File: src/rtl/mul_unit.sv
// rtl/mul_unit.sv - sequential signed NxN shift-add multiplier, integer and Q1.(N-1) modes
//
// Sits downstream of the register file: a/b come from rdata1/rdata2, result
// feeds wdata and done acts as the write enable.
//
// Ports:
//   clk      in   system clock, rising edge
//   reset    in   asynchronous active-high reset
//   start    in   operation request, sampled only while idle
//   frac     in   1 = fractional Q1.(N-1) with saturation, 0 = integer (low N bits)
//   a, b     in   signed operands, latched with start
//   busy     out  high whenever an operation is in flight
//   done     out  one-cycle pulse, result/product valid
//   result   out  mode-selected N-bit result, held until next completion
//   product  out  full signed 2N-bit product, held until next completion

module mul_unit #(
  parameter int N = 8
) (
  input  logic             clk,
  input  logic             reset,
  input  logic             start,
  input  logic             frac,
  input  logic [N-1:0]     a,
  input  logic [N-1:0]     b,
  output logic             busy,
  output logic             done,
  output logic [N-1:0]     result,
  output logic [2*N-1:0]   product
);

  localparam int CW = $clog2(N + 1);
  localparam logic [CW-1:0] LAST_STEP = CW'(N - 1);
  localparam logic [N-1:0]  FRAC_MAX  = {1'b0, {(N-1){1'b1}}};

  typedef enum logic [1:0] {
    IDLE = 2'd0,
    RUN  = 2'd1,
    SIGN = 2'd2,
    DONE = 2'd3
  } state_t;

  state_t state, state_nx;

  logic [2*N-1:0] mcand;
  logic [2*N-1:0] acc;
  logic [N-1:0]   mplier;
  logic [CW-1:0]  cnt;
  logic           sign_q;
  logic           frac_q;

  logic [N-1:0]   a_mag;
  logic [N-1:0]   b_mag;
  logic [2*N-1:0] signed_prod;
  logic           frac_ovf;
  logic [N-1:0]   result_nx;

  // Unsigned magnitudes: -2^(N-1) negates to itself, which read as unsigned
  // is exactly 2^(N-1), so no extra bit is needed.
  assign a_mag = a[N-1] ? -a : a;
  assign b_mag = b[N-1] ? -b : b;

  assign signed_prod = sign_q ? -acc : acc;

  // The Q1.(N-1) window drops the top bit; if the top two bits disagree the
  // value is not representable. Only (-1)*(-1) can get here, and it is positive.
  assign frac_ovf = signed_prod[2*N-1] ^ signed_prod[2*N-2];

  always_comb begin
    result_nx = signed_prod[N-1:0];
    if (frac_q) begin
      result_nx = frac_ovf ? FRAC_MAX : signed_prod[2*N-2:N-1];
    end
  end

  always_ff @(posedge clk or posedge reset) begin
    if (reset) begin
      state <= IDLE;
    end else begin
      state <= state_nx;
    end
  end

  always_comb begin
    state_nx = state;
    case (state)
      IDLE: if (start) state_nx = RUN;
      RUN:  if (cnt == LAST_STEP) state_nx = SIGN;
      SIGN: state_nx = DONE;
      DONE: state_nx = IDLE;
      default: state_nx = IDLE;
    endcase
  end

  always_ff @(posedge clk or posedge reset) begin
    if (reset) begin
      mcand   <= '0;
      acc     <= '0;
      mplier  <= '0;
      cnt     <= '0;
      sign_q  <= 1'b0;
      frac_q  <= 1'b0;
      result  <= '0;
      product <= '0;
    end else begin
      case (state)
        IDLE: begin
          if (start) begin
            mcand  <= {{N{1'b0}}, a_mag};
            mplier <= b_mag;
            sign_q <= a[N-1] ^ b[N-1];
            frac_q <= frac;
            acc    <= '0;
            cnt    <= '0;
          end
        end
        RUN: begin
          if (mplier[0]) begin
            acc <= acc + mcand;
          end
          mcand  <= mcand << 1;
          mplier <= mplier >> 1;
          cnt    <= cnt + CW'(1);
        end
        SIGN: begin
          product <= signed_prod;
          result  <= result_nx;
        end
        default: ;
      endcase
    end
  end

  assign busy = (state != IDLE);
  assign done = (state == DONE);

endmodule

File: config.mk
export PLATFORM = asap7
export DESIGN_NAME = mul_unit
export DESIGN_NICKNAME = d
export VERILOG_FILES = /design/src/rtl/mul_unit.sv
export SDC_FILE = /design/constraint.sdc
export NUM_CORES = 1
export LEC_CHECK = 0
export BUFFER_PORTS_ARGS = -buffer_cell BUFx2_ASAP7_75t_R
export CAP_MARGIN = 40
export CORE_UTILIZATION = 55
export CORNER = WC
export DETAILED_ROUTE_END_ITERATION = 10
export GPL_TIMING_DRIVEN = 0
export PLACE_DENSITY_LB_ADDON = 0.25
export SYNTH_ARGS = -nofsm -noshare
export SYNTH_HDL_FRONTEND = slang
export SYNTH_SLANG_ARGS = --single-unit
File: constraint.sdc
# times in ps, capacitances in fF
create_clock -name clk -period 485 [get_ports clk]
set_input_delay 24.25 -clock clk [delete_from_list [all_inputs] [get_ports clk]]
set_output_delay 24.25 -clock clk [all_outputs]
set_load 2 [all_outputs]
## Word level (Yosys, flattened, before mapping)

Index checks and enable logic that the tools add are counted.

- Register bits: 72
- Input port bits: 20
- Output and inout bits: 26
- Word-level logic and storage cells: 47

- Add/sub/neg operators: 5
- Eq/ne operators: 7
- Muxes and demuxes: 17
- Bitwise logic cells: 2
- Reductions and logical operators: 7

Operator list:

| operator | count |
|---|---|
| $mux W16 | 4 |
| $pmux W16 S2 | 2 |
| $mux W8 | 5 |
| $add A16 B16 Y16 | 1 |
| $neg A16 Y16 | 1 |
| $neg A8 Y8 | 2 |
| $pmux W8 S2 | 1 |
| $pmux W2 S4 | 1 |
| $pmux W4 S2 | 1 |
| $ne A2 B2 Y1 const B | 3 |
| $reduce_and A2 Y1 | 3 |
| $add A4 B1 Y4 const B | 1 |
| $eq A2 B2 Y1 const B | 2 |
| $eq A4 B3 Y1 const B | 1 |
| $mux W2 | 2 |
| $mux W4 | 1 |
| $reduce_bool A2 Y1 | 2 |
| $reduce_and A3 Y1 | 1 |
| $eq A2 B1 Y1 const B | 1 |
| $logic_not A2 Y1 | 1 |
| $xor A1 B1 Y1 | 2 |

## Longest topological paths before layout

Gate-level depths: netlist of the first run.

- Word-level depth: 5
- Gate-level depth with buffers: 10
- Depth with buffers taken out: 9

## Least setup slack after synthesis of the first run

No wires, ideal clock.

- Path kind: reg2reg
- From: reg acc[0]
- To: reg acc[14]
- Library setup time: 34.0 ps
- Data arrival time: 523.5 ps
- Required time: 451.0 ps
- Path slack: -72.4 ps
- Stages on the path, launching flop included: 11
- Buffers on the path: 1
- Period minus slack after synthesis: 557.4 ps
- Cell sequence: DFFASRHQNx1 BUFx3 NOR2x1 FAx1 MAJx2 OA221x2 OR5x1 OA211x2 XOR2x2 AND3x1 AO21x2

- Cells in the longest elaborated chain, start to end: 3

Ends and longest elaborated chain:

| element | RTL line | source |
|---|---|---|
| start: declaration | 46 | `logic [2*N-1:0] acc;` |
| start signal: assignment | 119 | `acc <= acc + mcand;` |
| $add A16 B16 Y16 | 119 |  |
| $mux W16 | 118 | `if (mplier[0]) begin` |
| $pmux W16 S2 | 106 | `case (state)` |

No other way between the ends. The select of a mux whose other input is x is not followed.
A chain may end at the register's enable or synchronous reset.

## Worst setup path in the final report of the first run

- From: reg acc[0]
- To: reg acc[10]

Same word-level chain as after synthesis.

==> results of run 1 <==
power by group through the flow:
stage          Clock (mW)  Sequential [mW]  Combinational (mW)
4_1_cts            0.0960            0.256               0.619
6_report           0.0951            0.256               0.627
3_5_place_dp            0            0.263               0.601
3_3_place_gp            0            0.261               0.589
2_1_floorplan           0            0.256               0.520
5_1_grt             0.101            0.261               0.657
logic make-up (layout without fill, tap and decap cells):
family / Yosys count / count (layout) / share of synthesized area (%)
adder cells (fa/ha/maj): 12 / 12 / 2.28
other: 1 / 72 / 0.0605
flip-flops: 72 / 72 / 37.7
AO/OA/AOI/OAI: 158 / 158 / 25.7
AND/OR/NAND/NOR: 106 / 106 / 13.4
XOR/XNOR: 54 / 54 / 12.1
buffers and inverters: 97 / 203 / 8.63
Yosys cell counts, drive strengths merged, types with 2 or more instances:
cell type	count	share of area, %
AND2	25	3.1
AND3	16	1.9
AO21	38	4.6
AO22	6	1.1
AO221	5	1.0
AO32	3	0.48
AOI21	19	3.1
AOI211	2	0.48
BUF	42	5.3
DFFASRHQN	72	38
INV	55	3.3
MAJ	11	2.0
NAND2	18	2.2
NOR2	12	1.5
OA21	26	3.7
OA211	5	0.81
OA22	6	1.2
OA222	6	1.5
OAI21	26	4.2
OAI22	12	2.4
OR2	10	1.2
OR3	14	1.7
OR4	7	0.99
OR5	2	0.32
XNOR2	38	8.6
XOR2	16	3.5
metrics by stage:
stage | instance area, um^2 | TNS, ps | hold WS (ps)
floorplan | 75.5 | -136 | 39.1
global placement | 81.1 | -378 | 65.4
detailed placement | 81.7 | -498 | 53.6
CTS | 86.4 | -630 | 0.665
global route | 87.5 | -1105 | 1.12
finish | 87.5 | -836 | 3.42
final cells by class:
type | instances | area share, %
tie cells | 72 | 3.60
clock inverters | 5 | 0.533
inverters | 55 | 2.83
flip-flops and latches | 72 | 31.2
repair buffers | 90 | 8.41
multi-input cells | 330 | 44.6
plain buffers | 42 | 4.51
well taps | 84 | 2.80
clock buffers | 11 | 1.48
repair_timing:
item                                   in CTS  in global routing
hold buffers                               20                  1
cloned                                      0                  0
endpoints found under the hold margin      30                  1
setup endpoints to repair                  19                 23
setup buffers                              15                 10
pin swaps                                  13                 17
gates resized for setup                     8                 12
worst paths after layout:
check	from	end	slack (ps)
worst min-delay path	a[5]	mcand[5]	3
max in group asynchronous	reset	mcand[15]	351
worst min register to register	mplier[2]	mplier[2]	81
min in group asynchronous	reset	product[13]	16
worst max register to register	acc[0]	acc[10]	-73
worst max-delay path	acc[0]	acc[10]	-73
critical path, stage by stage (launching register included):
cell and delay [ps]:
DFFASRHQNx1_ASAP7_75t_R 98, BUFx6f_ASAP7_75t_R 36, NOR2x2_ASAP7_75t_R 17, FAx1_ASAP7_75t_R 37, MAJx2_ASAP7_75t_R 54, OA221x2_ASAP7_75t_R 52, BUFx3_ASAP7_75t_R 31, OR4x1_ASAP7_75t_R 58
AND2x2_ASAP7_75t_R 38, XNOR2x2_ASAP7_75t_R 48, AO21x1_ASAP7_75t_R 29, OA21x2_ASAP7_75t_R 30
metal layers:
layer  share of wire (%)  GRT usage (%)  up-vias
M1                     -              -     1959
M2                    35           19.9     2864
M3                    54           20.7      248
M4                   7.8           2.47       31
M5                   2.4           2.54        0
M6                     0              0        0
M7                     0              0        -
registers in the layout, summed over array words and instances (netlist names):
register / cells
result: 8
mcand: 16
cnt: 4
frac_q: 1
state: 2
acc: 16
sign_q: 1
product: 16
mplier: 8
==> impl_summary.txt, run 1 <==
----------------------------------------------------
[Power]
  Internal cell power ... 0.575 mW
  Sequential Power Share ... 26.2%
  Worst IR Drop VDD ... 4.12 mV
  Proportion of power drawn by combinational gates ... 64.1%
  Post-layout total power ... 0.979 mW
  Switching pwr ... 0.403 mW
  Leak pwr ... 897 nW
  Switching Fraction ... 41.1%
  Areal power density over the cells ... 11200 nW/um^2
  Proportion of power drawn by the clock network ... 9.7%

[Final layout]
  Sequential cell area ... 27.3 um^2
  Share of final-layout standard cells stronger than drive strength 1 ... 43.4%
  Util after Layout ... 67.7%
  Top library cells by usage in the layout, fill and taps aside ... 104 x BUFx2_ASAP7_75t_R, 72 x DFFASRHQNx1_ASAP7_75t_R, 72 x TIEHIx1_ASAP7_75t_R
  Post-layout nets ... 693
  Fill cell instance count of the final layout ... 665
  Cell Count, Final, Fillers Out ... 761
  P&R area growth vs syn ... 21.1%
  Combined area of the multi-input logic cells ... 39.1 um^2
  Final antenna diode count ... 0
  Most frequent standard cell in the layout excluding fill and tap cells ... BUFx2_ASAP7_75t_R

[STA]
  Max_slew headroom ... 48.4%
  Count of pins over their slew limit ... 0
  Final critical path time including I/O delays and setup ... 558 ps
  RSZ-0062 raised after global routing ... yes
  Endpoints failing hold ... 0
  Final Skew ... 6.40 ps
  Final critical-path setup slack ... -73.2 ps
  Final setup fails ... 23
  Share of the cycle needed by the critical path after routing ... 115%
  Highest clock rate ... 1.79 GHz
  Worst-margin pin slew ... 165 ps

[Logic synthesis]
  Part of the Yosys area used for sequential elements ... 37.7%
  Proportion of register bits with asynchronous set or reset after synthesis ... 100%
  Post-Synthesis Cell Area ... 72.3 um^2
  Most used DFF post-synth ... DFFASRHQNx1_ASAP7_75t_R
  FF+latch count, synth ... 72
  Synth Area per Inst ... 0.145 um^2
  Syn Inst Count ... 500
  Synth unique cells ... 41
  Synthesis Warnings ... 1

[Placement]
  DP Worst Slack ... -88.3 ps
  HPWL Detailed ... 1030 um
  # placed instances ... 700
  Number of buffers added on ports ... 43
  Routability congestion estimate from global placement ... 0.553

[Routing]
  Count of vias placed by the detailed router ... 5102
  Routed wire length on M4 ... 105 um
  M2 Wirelength ... 473 um
  First DRT Iteration DRCs ... 98
  Remaining antenna violation count ... 0
  Routed WL per cell ... 1.76 um
  Wire length reported by the detailed router ... 1340 um
  Via-to-Cell Ratio ... 6.70
  Total DRC errors in the routed layout ... 0
  1st-pass router iterations ... 4
  Detail Route M3 WL ... 726 um

[Global route]
  Global-route wire length before repair ... 2200 um
  GRT Overall Usage ... 9.40%
  Final global-route overflow total ... 0
  Maximum number of pins on one net before global-route repair ... 32
  Via count of the first global-routing pass ... 4721

[Worst setup path]
  Maximum fanout along the worst path ... 2
  Type of destination of the critical path ... flip-flop
  Crit start category ... flip-flop
  Data arrival at the endpoint of the critical path ... 621 ps
  Required time reported for the critical path endpoint ... 548 ps
  Worst r2r path cells ... 11
  Critical setup path kind ... flip-flop to flip-flop

[Min path]
  Number of cells on the worst hold path ... 4
  Hold WC Path Type ... primary input to flip-flop

[Outcome]
  Result of the run ... finished, violations left
  Violated checks ... negative setup slack

[Clock network]
  Clock transition at path regs ... 38 ps
  Maximum root-to-sink buffer count ... 2
  Insertion delay to the later sink of the worst-skew pair ... 93 ps
  TritonCTS clock tree ... done
  Number of buffers added by the clock tree synthesis step ... 9
  Count of H-tree levels built during CTS ... 3
  CTS Sinks ... 72
  CTS Root Buffer Type ... BUFx4_ASAP7_75t_R

[Floorplanning]
  Core footprint ... 129 um^2
  Die width ... 13.5 um
  I/O pins ... 46
  Die Span Y ... 13.5 um
  Initial Utilization ... 56.0%
  Site Rows ... 42
  Die Footprint ... 181 um^2

[Job]
  Number of maximum-capacitance constraint violations ... 0

----------------------------------------------------
No activity file was read; power rests on OpenSTA's default activity.
==> run 2: changes to the inputs <==
--- a/config.mk
+++ b/config.mk
@@ -6,12 +6,13 @@
 export NUM_CORES = 1
 export LEC_CHECK = 0
 export BUFFER_PORTS_ARGS = -buffer_cell BUFx2_ASAP7_75t_R
-export CAP_MARGIN = 40
+export CAP_MARGIN = 0
 export CORE_UTILIZATION = 55
 export CORNER = WC
 export DETAILED_ROUTE_END_ITERATION = 10
 export GPL_TIMING_DRIVEN = 0
 export PLACE_DENSITY_LB_ADDON = 0.25
+export REMOVE_ABC_BUFFERS = 1
 export SYNTH_ARGS = -nofsm -noshare
 export SYNTH_HDL_FRONTEND = slang
 export SYNTH_SLANG_ARGS = --single-unit
==> run 2 against run 1 <==
  * The flow still finishes with violations (negative setup slack)
  * Clock skew increased by 0.46 ps
  * Cell area decreased by 2.1%
  * Utilization decreased by 1.4 points
  * Maximum frequency increased by 2.1%
  * Sequential share of layout area increased by 0.67 points
  * Power decreased by 0.70%
  * Die area unchanged
  * Register-to-register slack improved by 11 ps
  * Setup slack improved by 11 ps
  * Sequential cell count unchanged
  * Global-route usage decreased by 0.47 points
  * Final cell count decreased by 1.8%
  * Largest power group unchanged
==> impl_summary.txt, run 2 (same netlist as run 1, synthesis figures left out) <==
----------------------------------------------------
[Outcome]
  Result of the run ... finished, violations left (unchanged)
  Violated checks ... negative setup slack (unchanged)

[Worst setup path]
  Worst R2R End ... acc[14] (was acc[10])
  Worst Setup SP ... acc[0] (unchanged)
  CP endpoint ... acc[14] (was acc[10])
  Crit start category ... flip-flop (unchanged)
  Worst reg2reg setup slack ... -62 ps (was -73 ps)
  Max stage delay cell, worst path ... DFFASRHQNx1_ASAP7_75t_R (unchanged)
  Crit path cell chain ... NOR2x1 > FAx1 > MAJx2 > OA221x2 > OR5x1 > OA211x2 > XOR2x2 > AND3x1 > AO21x2 (was BUFx6f > NOR2x2 > FAx1 > MAJx2 > OA221x2 > BUFx3 > OR4x1 > AND2x2 > XNOR2x2 > AO21x1 > OA21x2)
  Required time reported for the critical path endpoint ... 550 ps (was 548 ps)
  CP peak stage delay ... 105 ps (was 98 ps)
  Critical path's top delay family ... compound AO/OA/AOI/OAI gates (was simple AND/OR/NAND/NOR gates)
  Combined buffer and inverter count along the critical path ... 0 (was 2)
  Data arrival at the endpoint of the critical path ... 612 ps (was 621 ps)
  Maximum fanout along the worst path ... 3 (was 2)
  Type of destination of the critical path ... flip-flop (unchanged)
  Worst r2r path cells ... 9 (was 11)
  Beginning of the worst register-to-register path ... acc[0] (unchanged)
  Number of gates on the worst path with buffers counted ... 9 (was 11)
  Critical setup path kind ... flip-flop to flip-flop (unchanged)

[Routing]
  Wire length reported by the detailed router ... 1280 um (was 1340 um)
  Routed WL per cell ... 1.71 um (was 1.76 um)
  M2 Wirelength ... 484 um (was 473 um)
  Via-to-Cell Ratio ... 6.65 (was 6.70)
  Total DRC errors in the routed layout ... 0 (unchanged)
  Count of vias placed by the detailed router ... 4969 (was 5102)
  Routed wire length on M4 ... 107 um (was 105 um)
  First DRT Iteration DRCs ... 61 (was 98)
  Detail Route M3 WL ... 666 um (was 726 um)
  1st-pass router iterations ... 4 (unchanged)
  Remaining antenna violation count ... 0 (unchanged)

[Power]
  Worst IR Drop VDD ... 3.24 mV (was 4.12 mV)
  Post-layout total power ... 0.972 mW (was 0.979 mW)
  Areal power density over the cells ... 11300 nW/um^2 (was 11200 nW/um^2)
  Leak pwr ... 837 nW (was 897 nW)

[Global route]
  Via count of the first global-routing pass ... 4507 (was 4721)
  Maximum number of pins on one net before global-route repair ... 30 (was 32)
  GRT Overall Usage ... 8.93% (was 9.40%)
  Global-route wire length before repair ... 2110 um (was 2200 um)
  Final global-route overflow total ... 0 (unchanged)

[Clock network]
  Count of H-tree levels built during CTS ... 3 (unchanged)
  Maximum root-to-sink buffer count ... 2 (unchanged)
  CTS Sinks ... 72 (unchanged)
  Insertion delay to the later sink of the worst-skew pair ... 93 ps (about the same)
  TritonCTS clock tree ... done (unchanged)
  Clock transition at path regs ... 36 ps (was 38 ps)
  CTS Root Buffer Type ... BUFx4_ASAP7_75t_R (unchanged)
  Number of buffers added by the clock tree synthesis step ... 9 (unchanged)

[Final layout]
  Share of final-layout standard cells stronger than drive strength 1 ... 42.2% (was 43.4%)
  Cell Count, Final, Fillers Out ... 747 (was 761)
  Post-layout nets ... 679 (was 693)
  Top flop regs ... acc x16, mcand x16, product x16 (unchanged)
  Final design area excluding fillers ... 85.7 um^2 (was 87.5 um^2)
  Sequential cell area ... 27.3 um^2 (unchanged)
  Most frequent standard cell in the layout excluding fill and tap cells ... BUFx2_ASAP7_75t_R (unchanged)
  Combined area of the multi-input logic cells ... 38.9 um^2 (was 39.1 um^2)
  P&R area growth vs syn ... 18.5% (was 21.1%)
  Final antenna diode count ... 0 (unchanged)
  Util after Layout ... 66.3% (was 67.7%)
  Fill cell instance count of the final layout ... 673 (was 665)
  Top library cells by usage in the layout, fill and taps aside ... 102 x BUFx2_ASAP7_75t_R, 72 x DFFASRHQNx1_ASAP7_75t_R, 72 x TIEHIx1_ASAP7_75t_R (was 104 x BUFx2_ASAP7_75t_R, 72 x DFFASRHQNx1_ASAP7_75t_R, 72 x TIEHIx1_ASAP7_75t_R)

[Min path]
  Hold WC Path Type ... primary input to flip-flop (unchanged)

[STA]
  Endpoints failing hold ... 0 (unchanged)
  Final setup fails ... 15 (was 23)
  Worst-margin pin slew ... 288 ps (was 165 ps)
  Final Skew ... 6.86 ps (was 6.40 ps)
  Setup TNS after final layout ... -305 ps (was -836 ps)
  Share of the cycle needed by the critical path after routing ... 113% (was 115%)
  Final critical path time including I/O delays and setup ... 547 ps (was 558 ps)
  Hold slack final ... 6.26 ps (was 3.42 ps)
  Final critical-path setup slack ... -61.8 ps (was -73.2 ps)
  Highest clock rate ... 1.83 GHz (was 1.79 GHz)
  Max_slew headroom ... 10.1% (was 48.4%)
  Count of pins over their slew limit ... 0 (unchanged)
  RSZ-0062 raised after global routing ... yes (unchanged)

[Floorplanning]
  Core footprint ... 129 um^2 (unchanged)
  I/O pins ... 46 (unchanged)
  Initial Utilization ... 56.0% (unchanged)
  Die Span Y ... 13.5 um (unchanged)
  Site Rows ... 42 (unchanged)
  Die width ... 13.5 um (unchanged)
  Die Footprint ... 181 um^2 (unchanged)

[Placement]
  # placed instances ... 663 (was 700)
  Placed instance area ... 78.4 um^2 (was 81.7 um^2)
  DP Worst Slack ... -131 ps (was -88.3 ps)
  HPWL Detailed ... 950 um (was 1030 um)
  Routability congestion estimate from global placement ... 0.544 (was 0.553)
  Number of buffers added on ports ... 45 (was 43)

[Job]
  Number of maximum-capacitance constraint violations ... 0 (unchanged)

----------------------------------------------------
[run 2: cell types whose count changed in the layout (fill, tap and decap cells not counted), sizes merged]
cell  change
BUF      -12
INV       -2
[run 2: repair_timing]
item | in CTS | in global routing
setup buffers | 30 | 19
hold buffers | 18 | 2
hold endpoints to repair | 37 | 2
endpoints found under the setup margin | 38 | 17
pin swaps | 12 | 4
resized for setup | 6 | 1
[run 2: worst min-delay path by stage]
stage               depth (start not counted)    endpoint  startpoint
floorplan                                   1    mcand[0]        a[0]
global placement                            2      frac_q        frac
detailed placement                          2  product[1]       reset
CTS                                         4    mcand[4]        a[4]
global route                                4   mplier[5]        b[5]
finish                                      4   mplier[5]        b[5]
[run 2: worst register-to-register path, stage delays in order, from the launching register on]
cell and delay [ps]:
DFFASRHQNx1_ASAP7_75t_R 105, NOR2x1_ASAP7_75t_R 31, FAx1_ASAP7_75t_R 39, MAJx2_ASAP7_75t_R 53, OA221x2_ASAP7_75t_R 55, OR5x1_ASAP7_75t_R 62
OA211x2_ASAP7_75t_R 57, XOR2x2_ASAP7_75t_R 54, AND3x1_ASAP7_75t_R 37, AO21x2_ASAP7_75t_R 25
[run 2: routing by layer]
metal / vias to the layer above / global-route usage [%] / share of wire [%]
M1: 1935 / - / -
M3: 254 / 18.7 / 52
M2: 2759 / 19.9 / 38
M7: - / 0 / 0
M6: 0 / 0 / 0
M5: 0 / 2.12 / 1.6
M4: 21 / 2.87 / 8.4
[run 2: cell type report]
type                       instances  share of cell area [%]
multi-input combinational        330                    45.4
sequential                        72                    31.9
timing repair buffer             118                    11.1
tie                               72                    3.68
tap                               84                    2.86
inverter                          55                    2.84
clock buffer                      13                    1.92
clock inverter                     3                   0.306
[run 2: power by group]
group	internal, mW	switching (mW)	leakage [nW]
Sequential	0.216	0.0688	162
Clock	0.0515	0.0491	33.2
Combinational	0.310	0.276	642
==> run 3: changes to the inputs <==
--- a/config.mk
+++ b/config.mk
@@ -7,8 +7,10 @@
 export LEC_CHECK = 0
 export BUFFER_PORTS_ARGS = -buffer_cell BUFx2_ASAP7_75t_R
 export CAP_MARGIN = 0
-export CORE_UTILIZATION = 55
+export CORE_MARGIN = 0.75
+export CORE_UTILIZATION = 56
 export CORNER = WC
+export CTS_BUF_LIST = BUFx4_ASAP7_75t_R BUFx8_ASAP7_75t_R
 export DETAILED_ROUTE_END_ITERATION = 10
 export GPL_TIMING_DRIVEN = 0
 export PLACE_DENSITY_LB_ADDON = 0.25
==> run 3 against run 2 <==
  * The flow still finishes with violations (negative setup slack)
  * Maximum frequency increased by 0.73%
  * Via count increased by 1.9%
  * Register-to-register slack improved by 4 ps
==> impl_summary.txt, run 3 (same netlist as run 1, synthesis figures left out) <==
----------------------------------------------------
[Placement]
  DP Worst Slack ... -142 ps (was -131 ps)
  Routability congestion estimate from global placement ... 0.551 (was 0.544)
  Number of buffers added on ports ... 45 (unchanged)
  HPWL Detailed ... 930 um (was 950 um)
  # placed instances ... 662 (was 663)

[Worst setup path]
  Data arrival at the endpoint of the critical path ... 606 ps (was 612 ps)
  Critical path's top delay family ... compound AO/OA/AOI/OAI gates (unchanged)
  Beginning of the worst register-to-register path ... mcand[0] (was acc[0])
  Crit path cell chain ... NOR2x1 > FAx1 > MAJx2 > OA221x2 > OR5x1 > OA211x2 > XOR2x2 > AND3x1 > AO21x2 (unchanged)
  Required time reported for the critical path endpoint ... 548 ps (was 550 ps)
  Max stage delay cell, worst path ... DFFASRHQNx1_ASAP7_75t_R (unchanged)
  Worst Setup SP ... mcand[0] (was acc[0])
  Combined buffer and inverter count along the critical path ... 0 (unchanged)
  Number of gates on the worst path with buffers counted ... 9 (unchanged)
  CP peak stage delay ... 104 ps (was 105 ps)
  Critical setup path kind ... flip-flop to flip-flop (unchanged)
  Worst r2r path cells ... 9 (unchanged)
  Maximum fanout along the worst path ... 3 (unchanged)
  Type of destination of the critical path ... flip-flop (unchanged)
  Crit start category ... flip-flop (unchanged)

[Global route]
  Final global-route overflow total ... 0 (unchanged)
  Via count of the first global-routing pass ... 4659 (was 4507)
  Maximum number of pins on one net before global-route repair ... 24 (was 30)
  Global-route wire length before repair ... 2180 um (was 2110 um)
  GRT Overall Usage ... 10.1% (was 8.93%)

[Min path]
  Number of cells on the worst hold path ... 3 (was 4)
  Hold WC Path Type ... primary input to flip-flop (unchanged)
  Launch point of the worst hold path ... start (was b[5])

[Final layout]
  Top flop regs ... acc x16, mcand x16, product x16 (unchanged)
  P&R area growth vs syn ... 18.6% (was 18.5%)
  Fill cell instance count of the final layout ... 636 (was 673)
  Most frequent standard cell in the layout excluding fill and tap cells ... BUFx2_ASAP7_75t_R (unchanged)
  Post-layout nets ... 680 (was 679)
  Cell Count, Final, Fillers Out ... 746 (was 747)
  Final antenna diode count ... 0 (unchanged)
  Top library cells by usage in the layout, fill and taps aside ... 99 x BUFx2_ASAP7_75t_R, 72 x DFFASRHQNx1_ASAP7_75t_R, 72 x TIEHIx1_ASAP7_75t_R (was 102 x BUFx2_ASAP7_75t_R, 72 x DFFASRHQNx1_ASAP7_75t_R, 72 x TIEHIx1_ASAP7_75t_R)
  Share of final-layout standard cells stronger than drive strength 1 ... 42.9% (was 42.2%)

[Power]
  Areal power density over the cells ... 11200 nW/um^2 (was 11300 nW/um^2)
  Leak pwr ... 840 nW (was 837 nW)
  Worst IR Drop VDD ... 3.32 mV (was 3.24 mV)

[Routing]
  Routed wire length on M4 ... 128 um (was 107 um)
  First DRT Iteration DRCs ... 124 (was 61)
  Remaining antenna violation count ... 0 (unchanged)
  Detail Route M3 WL ... 659 um (was 666 um)
  Routed WL per cell ... 1.73 um (was 1.71 um)
  M2 Wirelength ... 483 um (was 484 um)
  Wire length reported by the detailed router ... 1290 um (was 1280 um)
  Count of vias placed by the detailed router ... 5063 (was 4969)
  Via-to-Cell Ratio ... 6.79 (was 6.65)
  1st-pass router iterations ... 4 (unchanged)
  Total DRC errors in the routed layout ... 0 (unchanged)

[STA]
  Final critical path time including I/O delays and setup ... 543 ps (was 547 ps)
  Worst-margin pin slew ... 289 ps (was 288 ps)
  Final Skew ... 5.73 ps (was 6.86 ps)
  Setup TNS after final layout ... -442 ps (was -305 ps)
  Highest clock rate ... 1.84 GHz (was 1.83 GHz)
  Endpoints failing hold ... 0 (unchanged)
  Final setup fails ... 19 (was 15)
  Count of pins over their slew limit ... 0 (unchanged)
  RSZ-0062 raised after global routing ... yes (unchanged)
  Share of the cycle needed by the critical path after routing ... 112% (was 113%)
  Final critical-path setup slack ... -57.9 ps (was -61.8 ps)
  Max_slew headroom ... 9.79% (was 10.1%)

[Floorplanning]
  Die Footprint ... 165 um^2 (was 181 um^2)
  Initial Utilization ... 57.6% (was 56.0%)
  Die width ... 12.9 um (was 13.5 um)
  Site Rows ... 41 (was 42)
  I/O pins ... 46 (unchanged)
  Core footprint ... 126 um^2 (was 129 um^2)
  Die Span Y ... 12.9 um (was 13.5 um)

[Job]
  Number of maximum-capacitance constraint violations ... 0 (unchanged)

[Clock network]
  Number of buffers added by the clock tree synthesis step ... 9 (unchanged)
  Maximum root-to-sink buffer count ... 2 (unchanged)
  Count of H-tree levels built during CTS ... 3 (unchanged)
  Clock transition at path regs ... 35 ps (was 36 ps)
  CTS Root Buffer Type ... BUFx4_ASAP7_75t_R (unchanged)
  TritonCTS clock tree ... done (unchanged)
  Insertion delay to the later sink of the worst-skew pair ... 91 ps (was 93 ps)
  CTS Sinks ... 72 (unchanged)

[Outcome]
  Result of the run ... finished, violations left (unchanged)
  Violated checks ... negative setup slack (unchanged)

----------------------------------------------------
## run 3: final timing paths
check / endpoint / slack [ps]
max in group asynchronous: mcand[13] / 362
max: acc[14] / -58
min reg2reg: mplier[2] / 83
min: state[0] / 5
max reg2reg: acc[14] / -58
min in group asynchronous: product[4] / 11
## run 3: cell type report
| type | count | area (um^2) | share of cell area, % |
|---|---|---|---|
| multi-input cells | 330 | 39.0 | 45.5 |
| tie cells | 72 | 3.15 | 3.67 |
| clock buffers | 11 | 1.27 | 1.48 |
| repair buffers | 119 | 9.78 | 11.4 |
| well taps | 82 | 2.39 | 2.79 |
| flip-flops and latches | 72 | 27.3 | 31.8 |
| clock inverters | 5 | 0.365 | 0.425 |
| inverters | 55 | 2.45 | 2.86 |
## run 3: per-stage QoR
stage               area, um^2  util (%)  hold WS, ps  power (mW)
floorplan                 71.6         -         39.0       0.733
global placement          77.2      61.5         65.7       0.810
finish                    85.7      68.3         4.63       0.964
detailed placement        78.5      62.5         46.5       0.828
global route              85.7      68.3       -0.148        1.00
CTS                       84.4      67.2        0.403       0.949
## run 3: routing by layer
metal  share of wire (%)  global-route usage (%)  vias to the layer above
M1                     -                       -                     1935
M7                     0                       0                        -
M3                    51                    21.1                      291
M4                   9.9                    2.28                       29
M6                     0                       0                        0
M5                   1.6                    2.23                        0
M2                    37                    23.9                     2808
## run 3: repair_timing
item / 4_1_cts / 5_1_grt
hold buffers: 18 / 3
endpoints found under the setup margin: 42 / 18
setup buffers: 35 / 12
endpoints found under the hold margin: 42 / 3
gates resized for setup: 5 / 7
pin swaps: 8 / 4
## run 3: power breakdown
part / total, mW / internal [mW] / leakage (nW) / switching, mW
clock network: 0.0893 / 0.0401 / 26.8 / 0.0492
registers: 0.281 / 0.216 / 162 / 0.0650
logic: 0.594 / 0.311 / 652 / 0.283
total: 0.964 / 0.567 / 840 / 0.397
## run 3: worst reg2reg max path, stage delays in order, from the launching register on
cell and delay, ps:
DFFASRHQNx1_ASAP7_75t_R 104, NOR2x1_ASAP7_75t_R 30, FAx1_ASAP7_75t_R 39, MAJx2_ASAP7_75t_R 54, OA221x2_ASAP7_75t_R 54, OR5x1_ASAP7_75t_R 60
OA211x2_ASAP7_75t_R 57, XOR2x2_ASAP7_75t_R 54, AND3x1_ASAP7_75t_R 37, AO21x2_ASAP7_75t_R 25
